**config.mk**
```make
export PLATFORM = asap7
export DESIGN_NAME = muldiv_unit
export DESIGN_NICKNAME = d
export VERILOG_FILES = /design/src/rtl/mdu_pkg.sv /design/src/rtl/mdu_iter_core.sv /design/src/rtl/muldiv_unit.sv
export SDC_FILE = /design/constraint.sdc
export NUM_CORES = 1
export LEC_CHECK = 0
export ABC_CLOCK_PERIOD_IN_PS = 680
export BUFFER_PORTS_ARGS = -buffer_cell BUFx2_ASAP7_75t_R
export CORE_UTILIZATION = 44
export CORNER = BC
export DETAILED_ROUTE_END_ITERATION = 12
export PLACE_DENSITY = 0.61
export SLEW_MARGIN = 20
export SYNTH_ARGS = -nofsm -noshare
export SYNTH_HDL_FRONTEND = slang
export SYNTH_SLANG_ARGS = --single-unit
```
**constraint.sdc**
```tcl
# times in ps, capacitances in fF
create_clock -name i_clk -period 680 [get_ports i_clk]
set_input_delay 170 -clock i_clk [delete_from_list [all_inputs] [get_ports i_clk]]
set_output_delay 170 -clock i_clk [all_outputs]
set_load 10 [all_outputs]
```
**src/rtl/mdu_pkg.sv**
```systemverilog
// Shared constants for the multiply/divide unit: funct codes, FSM encoding,
// iteration count.
package mdu_pkg;

    localparam int NB_DATA_DEF = 32;
    localparam int ITER_COUNT  = NB_DATA_DEF;
    localparam int CNT_W       = $clog2(ITER_COUNT);

    localparam logic [5:0] FUNCT_MULT  = 6'b011000;
    localparam logic [5:0] FUNCT_MULTU = 6'b011001;
    localparam logic [5:0] FUNCT_DIV   = 6'b011010;
    localparam logic [5:0] FUNCT_DIVU  = 6'b011011;
    localparam logic [5:0] FUNCT_MTHI  = 6'b010001;
    localparam logic [5:0] FUNCT_MTLO  = 6'b010011;

    typedef enum logic [1:0] {
        ST_IDLE = 2'd0,
        ST_MUL  = 2'd1,
        ST_DIV  = 2'd2,
        ST_FIX  = 2'd3
    } mdu_state_e;

endpackage

```
**src/rtl/mdu_iter_core.sv**
```systemverilog
// Shared 2*NB_DATA shift/accumulate register with one shift-add (multiply)
// or restoring trial-subtract (divide) step per cycle. Operands arrive as
// magnitudes; sign handling lives in the top level.
module mdu_iter_core #(
    parameter int NB_DATA = 32
) (
    input  logic                 clk_i,
    input  logic                 rst_n_i,
    input  logic                 load_i,
    input  logic                 step_i,
    input  logic                 div_mode_i,
    input  logic [NB_DATA-1:0]   a_i,
    input  logic [NB_DATA-1:0]   b_i,
    output logic [2*NB_DATA-1:0] acc_o
);

    // acc layout: multiply {partial product, remaining multiplier bits};
    // divide {partial remainder, dividend bits / quotient bits}.
    logic [2*NB_DATA-1:0] acc_q, acc_d;
    logic [NB_DATA-1:0]   b_q, b_d;
    logic [NB_DATA:0]     add_sum;
    logic [NB_DATA:0]     rem_shift;
    logic [NB_DATA:0]     trial;

    // Next accumulator value: load operands, or perform one iteration step.
    always_comb begin
        acc_d     = acc_q;
        b_d       = b_q;
        add_sum   = {1'b0, acc_q[2*NB_DATA-1:NB_DATA]} + {1'b0, b_q};
        rem_shift = acc_q[2*NB_DATA-1:NB_DATA-1];
        // Remainder stays below the divisor, so a set top bit means borrow.
        trial     = rem_shift - {1'b0, b_q};
        if (load_i) begin
            acc_d = {{NB_DATA{1'b0}}, a_i};
            b_d   = b_i;
        end else if (step_i) begin
            if (!div_mode_i) begin
                if (acc_q[0]) begin
                    acc_d = {add_sum, acc_q[NB_DATA-1:1]};
                end else begin
                    acc_d = {1'b0, acc_q[2*NB_DATA-1:1]};
                end
            end else begin
                if (!trial[NB_DATA]) begin
                    acc_d = {trial[NB_DATA-1:0], acc_q[NB_DATA-2:0], 1'b1};
                end else begin
                    acc_d = {acc_q[2*NB_DATA-2:0], 1'b0};
                end
            end
        end
    end

    // Accumulator and held multiplicand/divisor registers.
    always_ff @(posedge clk_i) begin
        if (!rst_n_i) begin
            acc_q <= '0;
            b_q   <= '0;
        end else begin
            acc_q <= acc_d;
            b_q   <= b_d;
        end
    end

    assign acc_o = acc_q;

endmodule

```
**src/rtl/muldiv_unit.sv**
```systemverilog
// Multi-cycle MIPS multiply/divide unit owning HI/LO. Handshake: a request
// (i_start with a supported funct) is taken only on an edge where the unit
// is idle and i_flush is low; o_done pulses for one cycle when HI/LO have
// just been written by a MULT/DIV/MULTU/DIVU; MTHI/MTLO complete on the
// accept edge with no busy and no done.
module muldiv_unit
    import mdu_pkg::*;
#(
    parameter int NB_DATA  = 32,
    parameter int NB_FUNCT = 6
) (
    input  logic                i_clk,
    input  logic                i_rst_n,
    input  logic                i_start,
    input  logic [NB_FUNCT-1:0] i_funct,
    input  logic [NB_DATA-1:0]  i_data_a,
    input  logic [NB_DATA-1:0]  i_data_b,
    input  logic                i_flush,
    output logic                o_busy,
    output logic                o_done,
    output logic [NB_DATA-1:0]  o_hi,
    output logic [NB_DATA-1:0]  o_lo
);

    mdu_state_e           state_q;
    logic [CNT_W-1:0]     cnt_q;
    logic                 op_div_q;
    logic                 sign_a_q, sign_b_q;
    logic                 b_zero_q;
    logic [NB_DATA-1:0]   a_orig_q;
    logic [NB_DATA-1:0]   hi_q, lo_q;
    logic                 busy_q, done_q;

    logic                 is_mul, is_div, is_signed, accept;
    logic                 a_neg, b_neg;
    logic [NB_DATA-1:0]   a_mag, b_mag;
    logic                 core_load, core_step;
    logic [2*NB_DATA-1:0] acc;
    logic [2*NB_DATA-1:0] prod_fix;
    logic [NB_DATA-1:0]   quo_fix, rem_fix;
    logic [NB_DATA-1:0]   fix_hi, fix_lo;

    // Request decode, magnitude capture and FIX-stage sign correction.
    always_comb begin
        is_mul    = (i_funct == NB_FUNCT'(FUNCT_MULT)) || (i_funct == NB_FUNCT'(FUNCT_MULTU));
        is_div    = (i_funct == NB_FUNCT'(FUNCT_DIV))  || (i_funct == NB_FUNCT'(FUNCT_DIVU));
        is_signed = (i_funct == NB_FUNCT'(FUNCT_MULT)) || (i_funct == NB_FUNCT'(FUNCT_DIV));
        accept    = (state_q == ST_IDLE) && i_start && !i_flush;
        a_neg     = is_signed && i_data_a[NB_DATA-1];
        b_neg     = is_signed && i_data_b[NB_DATA-1];
        a_mag     = a_neg ? -i_data_a : i_data_a;
        b_mag     = b_neg ? -i_data_b : i_data_b;
        core_load = accept && (is_mul || is_div);
        core_step = (state_q == ST_MUL) || (state_q == ST_DIV);

        prod_fix  = (sign_a_q ^ sign_b_q) ? -acc : acc;
        quo_fix   = (sign_a_q ^ sign_b_q) ? -acc[NB_DATA-1:0] : acc[NB_DATA-1:0];
        rem_fix   = sign_a_q ? -acc[2*NB_DATA-1:NB_DATA] : acc[2*NB_DATA-1:NB_DATA];
        if (!op_div_q) begin
            fix_hi = prod_fix[2*NB_DATA-1:NB_DATA];
            fix_lo = prod_fix[NB_DATA-1:0];
        end else if (b_zero_q) begin
            fix_hi = a_orig_q;
            fix_lo = '1;
        end else begin
            fix_hi = rem_fix;
            fix_lo = quo_fix;
        end
    end

    mdu_iter_core #(.NB_DATA(NB_DATA)) u_core (
        .clk_i      (i_clk),
        .rst_n_i    (i_rst_n),
        .load_i     (core_load),
        .step_i     (core_step),
        .div_mode_i (op_div_q),
        .a_i        (a_mag),
        .b_i        (b_mag),
        .acc_o      (acc)
    );

    // Control FSM with registered busy/done and the HI/LO registers.
    always_ff @(posedge i_clk) begin
        if (!i_rst_n) begin
            state_q  <= ST_IDLE;
            cnt_q    <= '0;
            op_div_q <= 1'b0;
            sign_a_q <= 1'b0;
            sign_b_q <= 1'b0;
            b_zero_q <= 1'b0;
            a_orig_q <= '0;
            hi_q     <= '0;
            lo_q     <= '0;
            busy_q   <= 1'b0;
            done_q   <= 1'b0;
        end else begin
            done_q <= 1'b0;
            case (state_q)
                ST_IDLE: begin
                    if (accept) begin
                        if (is_mul || is_div) begin
                            state_q  <= is_mul ? ST_MUL : ST_DIV;
                            busy_q   <= 1'b1;
                            cnt_q    <= '0;
                            op_div_q <= is_div;
                            sign_a_q <= a_neg;
                            sign_b_q <= b_neg;
                            b_zero_q <= (i_data_b == '0);
                            a_orig_q <= i_data_a;
                        end else if (i_funct == NB_FUNCT'(FUNCT_MTHI)) begin
                            hi_q <= i_data_a;
                        end else if (i_funct == NB_FUNCT'(FUNCT_MTLO)) begin
                            lo_q <= i_data_a;
                        end
                    end
                end
                ST_MUL, ST_DIV: begin
                    if (i_flush) begin
                        state_q <= ST_IDLE;
                        busy_q  <= 1'b0;
                    end else begin
                        cnt_q <= cnt_q + 1'b1;
                        if (cnt_q == CNT_W'(ITER_COUNT - 1)) begin
                            state_q <= ST_FIX;
                        end
                    end
                end
                ST_FIX: begin
                    state_q <= ST_IDLE;
                    busy_q  <= 1'b0;
                    if (!i_flush) begin
                        hi_q   <= fix_hi;
                        lo_q   <= fix_lo;
                        done_q <= 1'b1;
                    end
                end
                default: begin
                    state_q <= ST_IDLE;
                    busy_q  <= 1'b0;
                end
            endcase
        end
    end

    assign o_busy = busy_q;
    assign o_done = done_q;
    assign o_hi   = hi_q;
    assign o_lo   = lo_q;

endmodule

```
Word-level counts from Yosys, hierarchy flattened
Cells that the tools add are included.
{ "word_totals": {"regBits": 205, "input_bits": 74, "out_inout_bits": 66} }
{ "op_classes": {"addsub": 8, "n_bitwise": 2, "muxes": 40, "n_eq_ne": 20, "reduce_logical": 25} }
{ "op_table": {"columns": ["cell", "count"], "rows": [
  ["2-to-1 mux 32 bit", 19],
  ["2-to-1 mux 64 bit", 4],
  ["negator 32 bit", 4],
  ["one-hot mux 32 bit (2 select lines)", 2],
  ["negator 64 bit", 1],
  ["== test 6 x 5 -> 1 bit, second input constant", 6],
  ["adder 32 x 32 -> 33 bit", 1],
  ["subtractor 33 x 32 -> 33 bit", 1],
  ["logical NOT 32 bit", 1],
  ["2-to-1 mux 5 bit", 3],
  ["inequality test 2 bit, second input constant", 6],
  ["2-to-1 mux 2 bit", 5],
  ["one-hot mux 5 bit (2 select lines)", 1],
  ["AND reduction 3 bit", 3],
  ["inequality test 2 x 1 -> 1 bit, second input constant", 3],
  ["one-hot mux 2 bit (3 select lines)", 1],
  ["AND reduction 6 bit", 1],
  ["nonzero test 2 bit", 3],
  ["adder 5 x 1 -> 5 bit, second input constant", 1],
  ["== test 5 bit, second input constant", 1],
  ["logical AND 1 bit", 5],
  ["logical OR 1 bit", 5],
  ["AND reduction 5 bit", 1],
  ["== test 2 bit, second input constant", 2],
  ["other kinds (11)", 15]
]} }

Depth between registers and ports, before layout
Gate-level depths: netlist (run 1).
{ "depth": {"ltp_word": 6, "mapped_depth": 14} }

Cells and area by module
A second synthesis (run 1) with hierarchy kept.
{ "unflattened": {"cells_unflattened": 2483, "hier_area_um2": 299.911} }
{ "modules_own_cells": {"columns": ["mod", "cells_each", "instances", "seq_area_each_um2", "area_each_um2"], "rows": [
  ["mdu_iter_core", 1280, 1, 27.994, 155.962],
  ["muldiv_unit", 1203, 1, 31.784, 143.948]
]} }

Worst setup path before layout (run 1)
OpenSTA, ideal clock, no wires.
{ "synth_path": {"path_type": "in2reg", "from": "in i_data_b[4]", "to": "reg u_core.b_q[30]", "stages": 11, "arrival_ps": 486.5, "required_time_ps": 664.9, "path_buffers": 0, "path_slack_ps": 178.4, "cell_sequence": "OR5x1 -> OR4x2 -> OR4x2 -> OR4x2 -> OR3x2 -> OR4x2 -> OR3x2 -> OR3x1 -> NAND2x1 -> XNOR2x1 -> OA21x2"} }
{ "synth_via": {"elab_chain_len": 2} }
{ "synth_lines": {"columns": ["element", "line", "source"], "rows": [
  ["start: declaration", "muldiv_unit.sv:17", "input logic [NB_DATA-1:0] i_data_b,"],
  ["negator 32 bit", "muldiv_unit.sv:52", "b_mag = b_neg ? -i_data_b : i_data_b;"],
  ["2-to-1 mux 32 bit", "muldiv_unit.sv:52", null],
  ["end signal: assignment", "mdu_iter_core.sv:57", "b_q <= '0;"],
  ["end signal: assignment", "mdu_iter_core.sv:60", "b_q <= b_d;"],
  ["end: declaration", "mdu_iter_core.sv:20", "logic [NB_DATA-1:0] b_q, b_d;"]
]} }
Every way passes these cells.
A chain may end at the register's enable or synchronous reset.

Worst setup path in the final report (run 1)
{ "layout_path": {"from": "in i_data_b[3]", "to": "reg u_core.b_q[30]"} }
The elaborated chain is that of the path after synthesis.

==> results of run 1 <==
worst register-to-register path: stages (launching register included):
cell and delay, ps:
DFFHQNx1 71, INVx1 38, OA211x2 41, OA211x2 24, AOI211x1 17, AO21x1 23
AOI211x1 34, AO22x1 62, OR2x2 58, AND2x2 38, XNOR2x2 18, AOI221x1 11
synthesized netlist by cell type, drive strengths merged:
cell and number:
NAND3 6, FA 2, OA222 3, OAI22 5
AO211 1, AO21 211, OR4 18, OA22 11
OA21 163, INV 155, OA31 3, AO32 16
OR5 10, NOR2 51, MAJ 41, OA211 148
OA221 1, BUF 211, AND4 43, AO221 67
XNOR2 225, AOI221 8, AND5 17, OR3 74
NOR3 4, AND3 99, AOI22 5, NAND2 161
AND2 179, DFFHQN 205, OAI21 39, AOI21 62
XOR2 78, AOI211 18, AO22 13, OR2 61
report_power, final:
| group | internal, W | switching, W | total [W] |
|---|---|---|---|
| sequential | 0.000461 | 0.00000935 | 0.000471 |
| clock | 0.000228 | 0.000181 | 0.000409 |
| combinational | 0.000124 | 0.000122 | 0.000246 |
routing by layer:
metal / routed length [um] / vias to the layer above / share of wire / track usage
M2: 3290 / 12700 / 0.41 / 0.308
M7: 0 / - / 0 / 0
M5: 137 / 0 / 0.017 / 0.0145
M3: 3700 / 1510 / 0.46 / 0.233
M4: 853 / 129 / 0.11 / 0.0294
M6: 0 / 0 / 0 / 0
M1: - / 8398 / - / -
cell families after synthesis:
logic type	Yosys count	synth area share
DFF	205	0.206
AOI/OAI and AO/OA	774	0.300
and+or+nand+nor	723	0.229
buffers and inverters	366	0.0772
xor gates and xnor gates	303	0.168
adders and majority gates	43	0.0200
path summary, 6_finish.rpt:
check | from | endpoint | slack [ps]
hold / removal | o_hi[10] | o_hi[10] | 46
setup / recovery | i_data_b[3] | u_core.b_q[30] | 211
setup reg to reg | u_core.acc_o[37] | u_core.acc_o[59] | 231
hold reg to reg | o_hi[10] | o_hi[10] | 46
final cells by class:
| cell class | count | area [sq um] |
|---|---|---|
| Timing Repair Buffer | 158 | 12.1 |
| Clock buffer | 22 | 5.57 |
| Tap cell | 236 | 6.88 |
| Multi-Input combinational cell | 1843 | 208 |
| Inverter | 155 | 6.79 |
| Sequential cell | 205 | 59.8 |
| Clock inverter | 1 | 0.117 |
| Fill cell | 3422 | 351 |
flip-flops by register name (all words and copies together) (netlist names), 2 cells and up:
name / count
cnt_q: 5
u_core.acc_o: 64
a_orig_q: 32
o_lo: 32
u_core.b_q: 32
state_q: 2
o_hi: 32
metrics by stage:
step | hold WS (ps) | setup slack, ps | utilization | power (W) | instance area [sq um]
after floorplan | 40.6 | 178 | - | 0.000689 | 290
after global placement | 44.2 | 148 | 0.451 | 0.000729 | 293
after detailed placement | 44.4 | 145 | 0.451 | 0.000729 | 293
after CTS | 44.7 | 218 | 0.460 | 0.00113 | 299
after global routing | 46.4 | 210 | 0.460 | 0.00115 | 299
final | 45.7 | 211 | 0.460 | 0.00113 | 299
==> summary.txt, run 1 <==
Outcome
  • Status: completed

Timing
  • Tightest Pin Transition: 223 ps
  • Slew headroom: 0.302
  • Setup_tns: 0 ps
  • Final Hold Viols: 0
  • Pins Over Slew Limit: 0
  • Part of the cycle the worst path needs: 0.689
  • Fmax: approximately 2100 MHz
  • Setup Viol. Count Final: 0
  • Crit path time final: approximately 470 ps
  • Clock Skew: 6.49 ps
  • RSZ-0062 raised after global routing: no

Floorplanning
  • Core ar.: 650 sq um
  • Die X: 27.7 um
  • Initial core utilization: 0.446
  • Io pins: 140
  • Std-Cell Rows: 94
  • Die height: 27.7 um
  • DIE AREA: 765 sq um

Logic synthesis
  • Synth cell types: 46
  • Syn_area_per_cell: 0.120 sq um
  • Post-synthesis sequential area ratio: 0.206
  • Area leader, netlist: DFFHQNx1
  • Synth top area cells: DFFHQNx1 (21%), XNOR2x2 (12%), AO21x1 (6.4%)
  • Post-Syn Instances: 2414
  • Mapped Nets: 2490
  • Synth top area share: 0.206
  • Yosys warning count: 1
  • Post-synthesis cell area: slightly below 300 sq um
  • Yosys reg bits: around 210

Hold path
  • Cells on Worst Hold Path: 1
  • Worst Hold Class: flip-flop to flip-flop

Setup path
  • Slowest CP cell: OR5x1
  • Max stage delay on crit path: about 43 ps
  • Crit path depth: 12
  • Buf/Inv on CP: 1
  • CP Launch Type: input port
  • CP Class: input port to flip-flop
  • Arrival time at the worst endpoint: 521 ps
  • R2R cell count: 11
  • Crit. End Element: flip-flop
  • CP max FO: 7
  • Critical Path, Cell by Cell: BUFx2 > OR5x1 > OR4x2 > OR4x2 > OR4x2 > OR3x2 > OR4x2 > OR3x2 > OR3x1 > NAND2x1 > XNOR2x1 > OA21x2
  • Crit-path leading delay family: simple AND/OR/NAND/NOR gates
  • Worst EP required: ~730 ps
  • Most used cell, CP: OR4x2

CTS
  • Worst skew pair latency: approximately 66 ps
  • Clock Sinks: 205
  • Clock transition at path regs: ~12 ps
  • Clock tree buffer depth: 3
  • PostCTS Resize Cnt: 0
  • Clk Tree Root Cell: BUFx8
  • Setup Buffers After CTS: 0
  • Num CTS Buffers: 14
  • H-tree level count: 1
  • CTS tree: built
  • Hold Buf Count CTS: 0

Layout
  • Commonest cells after routing, fill and taps aside: XNOR2x2 (223), AO21x1 (211), DFFHQNx1 (204)
  • Final Non-Filler Cells: 2620
  • Nets@finish: 2453
  • Layout overhead on the synthesized area: 3.17%
  • Most common cell after layout, fill and taps aside: XNOR2x2
  • Diode count: 0
  • Share of layout cells above drive strength 1: 0.467

Pwr
  • Leakage: 227 nW
  • P per Cell Area: roughly 3800 nW/um^2
  • Worst VDD drop: 2400 uV

Detailed routing
  • Per-cell routed wire length: 3.05 um
  • Detailed-route via count: 22700
  • DRT iter0 DRCs: 534
  • Drt pass-1 iters: 4
  • Final WL: around 8.0 mm
  • Antenna-violating nets left: 0
  • Number of vias per cell: 8.66
  • DRC viols: 0

Global route
  • Number of global-route vias before repair: 19400
  • First-pass GRT wire length: about 12 mm
  • Largest net degree at the start of global routing: a little over 100
  • Tot GR Track Use: 0.120
  • GR Overflow Total: 0

Placed design
  • DP Wirelength: 5.92 mm
  • Placed Cells: 2597
  • Port Buf Inserts: 139
  • Final Wtd Congestion: 0.601

Flow run
  • Max_cap viols: 0
No activity file was read; power rests on OpenSTA's default activity.
==> run 2, diff against run 1 <==
- ABC_AREA: default -> 1
- ABC_CLOCK_PERIOD_IN_PS: 680 -> 473
- clock period: 680 -> 473 ps (I/O delays scaled with it)
==> summary.txt, run 2 <==
Placed design
  • Placed Cells: 3293 (+27%)
  • Final Wtd Congestion: 0.647 (+7.6%)
  • Placement Setup Slack: 54.4 ps (-90.7 ps)
  • Port Buf Inserts: 139 (unchanged)
  • DP Wirelength: 7.70 mm (+30%)

Timing
  • Clock Skew: 5.80 ps (-0.687 ps)
  • Setup_tns: 0 ps (unchanged)
  • Part of the cycle the worst path needs: 0.832
  • Final worst slack: 79.4 ps (-132 ps)
  • Final Hold Viols: 0 (unchanged)
  • Slew headroom: 0.184 (-0.118)
  • Fmax: 2540 MHz
  • Tightest Pin Transition: 261 ps (+37.6 ps)
  • Crit path time final: between 300 and 400 ps
  • Setup Viol. Count Final: 0 (unchanged)
  • RSZ-0062 raised after global routing: no
  • Pins Over Slew Limit: 0 (unchanged)

Setup path
  • CP max FO: 32 (+25)
  • CP Class: flip-flop to flip-flop
  • Crit. End Element: flip-flop
  • Arrival time at the worst endpoint: 459 ps (-63 ps)
  • CP Launch Type: flip-flop
  • Worst EP required: 538 ps (-195 ps)

Outcome
  • Status: completed

Detailed routing
  • Antenna-violating nets left: 0 (unchanged)
  • Final WL: 9.75 mm (+22%)
  • Detailed-route via count: 26900 (+19%)
  • DRC viols: 0 (unchanged)
  • M2 WL: 3.77 mm (+15%)
  • Top layer reached by signal wires: M6
  • M3 routed wirelength: 4.83 mm (+30%)
  • Number of vias per cell: 8.12 (-6.3%)
  • Per-cell routed wire length: 2.94 um (-3.5%)
  • DRT iter0 DRCs: 484 (-9.4%)
  • M4 WL: 927 um (+8.7%)
  • Drt pass-1 iters: 4 (unchanged)

Pwr
  • Leakage: 246 nW (+8.4%)
  • P per Cell Area: 5480 nW/um^2 (+45%)
  • Total power: 0.00189 W (+68%)
  • Worst VDD drop: 4140 uV (+72%)

Floorplanning
  • Io pins: 140 (unchanged)
  • Initial core utilization: 0.446 (about the same)
  • Die X: 29.6 um (+6.9%)
  • Std-Cell Rows: 101 (+7.4%)
  • DIE AREA: 874 sq um (+14%)
  • Die height: 29.6 um (+6.9%)
  • Core ar.: 750 sq um (+15%)

Logic synthesis
  • Synth top cells by count: INVx1 (377), AO21x1 (375), AOI21x1 (323), NOR2x1 (292), NAND2x1 (291)
  • Post-Syn Instances: 3065 (+27%)
  • Yosys warning count: 1 (unchanged)
  • Synth top area share: 0.179 (-0.0275)
  • Area leader, netlist: DFFHQNx1
  • Ys async rst share: 0 (unchanged)
  • Synth top area cells: DFFHQNx1 (18%), AOI21x1 (11%), AO21x1 (9.8%)
  • Post-synthesis sequential area ratio: 0.179 (-0.0275)
  • Post-synthesis cell area: 334 sq um (+15%)
  • Syn_area_per_cell: 0.109 sq um (-9.1%)
  • Yosys reg bits: 205 (unchanged)
  • Most used DFF post-synth: DFFHQNx1
  • Top-count cell post-synth: INVx1
  • Mapped Nets: 3141 (+26%)
  • Synth cell types: 41 (-11%)

Layout
  • Share of layout cells above drive strength 1: 0.253 (-0.214)
  • Commonest cells after routing, fill and taps aside: INVx1 (375), AO21x1 (375), AOI21x1 (323)
  • Layout overhead on the synthesized area: 3.19% (about the same)
  • Diode count: 0 (unchanged)
  • Utilization after layout: 0.460 (about the same)
  • Final Non-Filler Cells: 3316 (+27%)
  • Nets@finish: 3132 (+28%)
  • Max reg flops: 64 (unchanged)

CTS
  • Clock transition at path regs: 14 ps (+2 ps)
  • Num CTS Buffers: 14 (unchanged)
  • Setup Buffers After CTS: 0 (unchanged)
  • Clock tree buffer depth: 3 (unchanged)
  • PostCTS Resize Cnt: 0 (unchanged)
  • Clk Tree Root Cell: BUFx8
  • Hold Buf Count CTS: 0 (unchanged)
  • H-tree level count: 1 (unchanged)
  • Worst skew pair latency: 67 ps (about the same)
  • CTS tree: built
  • Clock Sinks: 205 (unchanged)

Global route
  • First-pass GRT wire length: 14.3 mm (+23%)
  • GR Overflow Total: 0 (unchanged)
  • Tot GR Track Use: 0.132 (+0.0113)
  • Number of global-route vias before repair: 24100 (+24%)
  • Largest net degree at the start of global routing: 100 (-0.99%)

Hold path
  • Worst Hold Class: flip-flop to flip-flop

Flow run
  • Max_cap viols: 0 (unchanged)
-- run 2: cell types whose count changed in the layout (fill, tap and decap cells not counted), moves of 67 or more --
| cell | before | now |
|---|---|---|
| NOR2x1 | 51 | 292 |
| OA211x2 | 148 | 39 |
| OAI21x1 | 39 | 209 |
| XOR2x2 | 78 | 145 |
| AO221x1 | 67 | 0 |
| XNOR2x2 | 223 | 39 |
| AO21x1 | 211 | 375 |
| AND2x2 | 179 | 109 |
| INVx1 | 154 | 375 |
| NAND2x1 | 161 | 291 |
| AOI21x1 | 62 | 323 |
-- run 2: routing by layer --
| layer | vias to the layer above | global-route usage |
|---|---|---|
| M4 | 145 | 0.0250 |
| M2 | 15000 | 0.313 |
| M5 | 4 | 0.0204 |
| M6 | 0 | 0 |
| M3 | 1661 | 0.279 |
| M1 | 10100 | - |
| M7 | - | 0 |
-- run 2: critical path: stages, from the launching register on --
cell and delay (ps):
DFFHQNx1 62, INVx1 35, NOR2x1 17, FAx1 26, INVx1 17, NOR2x1 12, OAI21x1 11, OAI21x1 21
NAND2x1 11, AOI21x1 14, OAI21x1 12, NAND2x2 63, BUFx3 41, AOI21x1 11, OAI21x1 11, AOI21x1 9
-- run 2: path summary, 6_finish.rpt --
| path | depth (start not counted) | start | to | slack (ps) |
|---|---|---|---|---|
| max reg2reg | 15 | u_core.acc_o[31] | u_core.acc_o[45] | 79 |
| min reg2reg | 1 | a_orig_q[23] | a_orig_q[23] | 35 |
| min | 1 | a_orig_q[23] | a_orig_q[23] | 35 |
| max | 15 | u_core.acc_o[31] | u_core.acc_o[45] | 79 |
-- run 2: cell families after synthesis --
group	synth area share
buf+inv	0.101
fa+ha+maj	0.00436
compound gates	0.376
flops	0.179
xor+xnor	0.0883
simple gates	0.252
-- run 2: power breakdown --
group / internal, W / switching [W]
Clock: 0.000332 / 0.000259
Combinational: 0.000225 / 0.000386
Sequential: 0.000668 / 0.0000186
Total: 0.00123 / 0.000664
-- run 2: layout make-up --
cell class	count	area, sq um
Fill cell	4062	405
Multi-Input combinational cell	2267	241
Sequential cell	205	59.8
Inverter	391	17.4
Timing Repair Buffer	177	13.9
Tap cell	253	7.38
Clock buffer	22	5.66
Clock inverter	1	0.0729
-- run 2: through the flow --
| step | hold slack (ps) | instance area [sq um] |
|---|---|---|
| 6_report | 35.1 | 345 |
| 5_1_grt | 37.5 | 345 |
| 4_1_cts | 35.3 | 345 |
| 3_5_place_dp | 35.0 | 339 |
| 3_3_place_gp | 35.2 | 339 |
| 2_1_floorplan | 33.9 | 334 |
==> run 3, diff against run 2 <==
- ABC_CLOCK_PERIOD_IN_PS: 473 -> 380
- clock period: 473 -> 380 ps (I/O delays scaled with it)
==> summary.txt, run 3 (synthesis gave the netlist of run 2 again) <==
Outcome
  • Status: completed

Floorplanning
  • Std-Cell Rows: 101 (unchanged)
  • DIE AREA: 874 sq um (unchanged)
  • Initial core utilization: 0.446 (unchanged)
  • Io pins: 140 (unchanged)
  • Core ar.: 750 sq um (unchanged)
  • Die X: 29.6 um (unchanged)
  • Die height: 29.6 um (unchanged)

Timing
  • Slew headroom: 0.0329 (-0.151)
  • Crit path time final: 347 ps (-46.3 ps)
  • Final Hold Viols: 0 (unchanged)
  • Part of the cycle the worst path needs: 0.914 (+0.0817)
  • Tightest Pin Transition: 309 ps (+48.4 ps)
  • Setup_tns: 0 ps (unchanged)
  • RSZ-0062 raised after global routing: no
  • Final worst slack: 32.7 ps (-46.7 ps)
  • Setup Viol. Count Final: 0 (unchanged)
  • Clock Skew: 7.48 ps (+1.68 ps)
  • Fmax: 2880 MHz (+13%)
  • Pins Over Slew Limit: 0 (unchanged)

CTS
  • Hold Buf Count CTS: 0 (unchanged)
  • Clock tree buffer depth: 3 (unchanged)
  • Clk Tree Root Cell: BUFx8
  • H-tree level count: 1 (unchanged)
  • Clock Sinks: 205 (unchanged)
  • CTS tree: built
  • PostCTS Resize Cnt: 0 (unchanged)
  • Setup Buffers After CTS: 0 (unchanged)
  • Num CTS Buffers: 14 (unchanged)
  • Worst skew pair latency: 68 ps (about the same)
  • Clock transition at path regs: 21 ps (+7 ps)

Layout
  • Share of layout cells above drive strength 1: 0.265 (+0.0120)
  • Diode count: 0 (unchanged)
  • Commonest cells after routing, fill and taps aside: INVx1 (375), AO21x1 (375), AOI21x1 (323)
  • Nets@finish: 3182 (+1.6%)
  • Layout overhead on the synthesized area: 4.62%
  • Post-route cell area: 350 sq um (+1.4%)
  • Final Non-Filler Cells: 3366 (+1.5%)
  • Max reg flops: 64 (unchanged)

Placed design
  • Port Buf Inserts: 139 (unchanged)
  • Area after DPL: 344 sq um (+1.3%)
  • Placement Setup Slack: 39.7 ps (-14.7 ps)
  • Placed Cells: 3343 (+1.5%)
  • DP Wirelength: 7.96 mm (+3.4%)
  • Final Wtd Congestion: 0.652 (+0.73%)

Setup path
  • CP Launch Type: flip-flop
  • CP Class: flip-flop to flip-flop
  • Crit Reg-Reg Startpoint: u_core.b_q[1]
  • Worst R2R End: u_core.acc_o[54]
  • R2R setup slack: 33 ps (-47 ps)
  • Crit. End Element: flip-flop
  • Arrival time at the worst endpoint: 409 ps (-49 ps)
  • CP max FO: 18 (-44%)
  • R2R cell count: 14 (-1)
  • Worst EP required: 442 ps (-96 ps)

Detailed routing
  • DRC viols: 0 (unchanged)
  • Final WL: 9.88 mm (+1.4%)
  • Drt pass-1 iters: 4 (unchanged)
  • Per-cell routed wire length: 2.94 um (-0.12%)
  • Number of vias per cell: 8.10 (-0.29%)
  • DRT iter0 DRCs: 451 (-6.8%)
  • Detailed-route via count: 27300 (+1.2%)
  • Antenna-violating nets left: 0 (unchanged)

Global route
  • First-pass GRT wire length: 14.4 mm (+0.60%)
  • GR Overflow Total: 0 (unchanged)
  • Largest net degree at the start of global routing: 100 (unchanged)
  • Number of global-route vias before repair: 24300 (+0.65%)
  • Tot GR Track Use: 0.133 (+0.00156)

Hold path
  • Hold path endpoint: a_orig_q[31]
  • Worst Hold Class: flip-flop to flip-flop
  • Hold Path Origin: a_orig_q[31]
  • Cells on Worst Hold Path: 1 (unchanged)

Pwr
  • P per Cell Area: 6880 nW/um^2 (+26%)
  • Worst VDD drop: 6060 uV (+46%)
  • Total power: 0.00241 W (+27%)
  • Leakage: 253 nW (+2.9%)

Flow run
  • Max_cap viols: 0 (unchanged)
-- run 3: cell types whose count changed in the layout (fill, tap and decap cells not counted), sizes merged --
cell and delta:
BUF +50
-- run 3: how the worst max path moves through the flow --
stage,start,endpoint,slack (ps),depth (start not counted)
after floorplan,i_data_a[2],u_core.acc_o[25],84,10
after global placement,i_funct[3],u_core.b_q[27],43,9
after detailed placement,i_funct[3],u_core.b_q[27],40,9
after CTS,u_core.b_q[1],u_core.acc_o[60],45,14
after global routing,u_core.b_q[1],u_core.acc_o[60],26,14
final,u_core.b_q[1],u_core.acc_o[54],33,14
-- run 3: routing by layer --
layer  part of all wire  routed length (um)  vias up  GRT usage
M7                    0                   0        -          0
M6              0.00010                   1        0          0
M5                0.025                 244        2     0.0221
M4                 0.10                 994      153     0.0232
M3                 0.49                4860     1722      0.280
M2                 0.38                3780    15200      0.320
M1                    -                   -    10200          -
-- run 3: layout make-up --
cell class	count	area (sq um)
timing repair buffer	227	18.3
fill	4125	400
sequential	205	59.8
inverter	391	17.4
tap	253	7.38
clock inverter	1	0.146
multi-input combinational	2267	241
clock buffer	22	5.98
-- run 3: per-stage QoR --
step / hold slack (ps) / utilization
after global routing: 37.6 / 0.467
after global placement: 35.4 / 0.458
after CTS: 36.0 / 0.467
after detailed placement: 35.5 / 0.458
after floorplan: 33.9 / -
final: 36.2 / 0.467
-- run 3: report_power, final --
group	total, W	switching [W]	internal [W]	leakage (nW)
logic	0.000779	0.000489	0.000289	213
clock network	0.000776	0.000332	0.000444	6.04
registers	0.000851	0.0000201	0.000831	33.9
-- run 3: worst max-delay path, stage by stage, from the launching register on --
cell and delay, ps:
DFFHQNx1 57, INVx1 33, FAx1 36, INVx1 17, NOR2x1 11, OAI21x1 11, OAI21x1 21, NAND2x1 11
AOI21x1 14, OAI21x1 12, NAND2x2 35, BUFx6f 28, AOI21x1 14, NAND2x1 17, AOI21x1 9
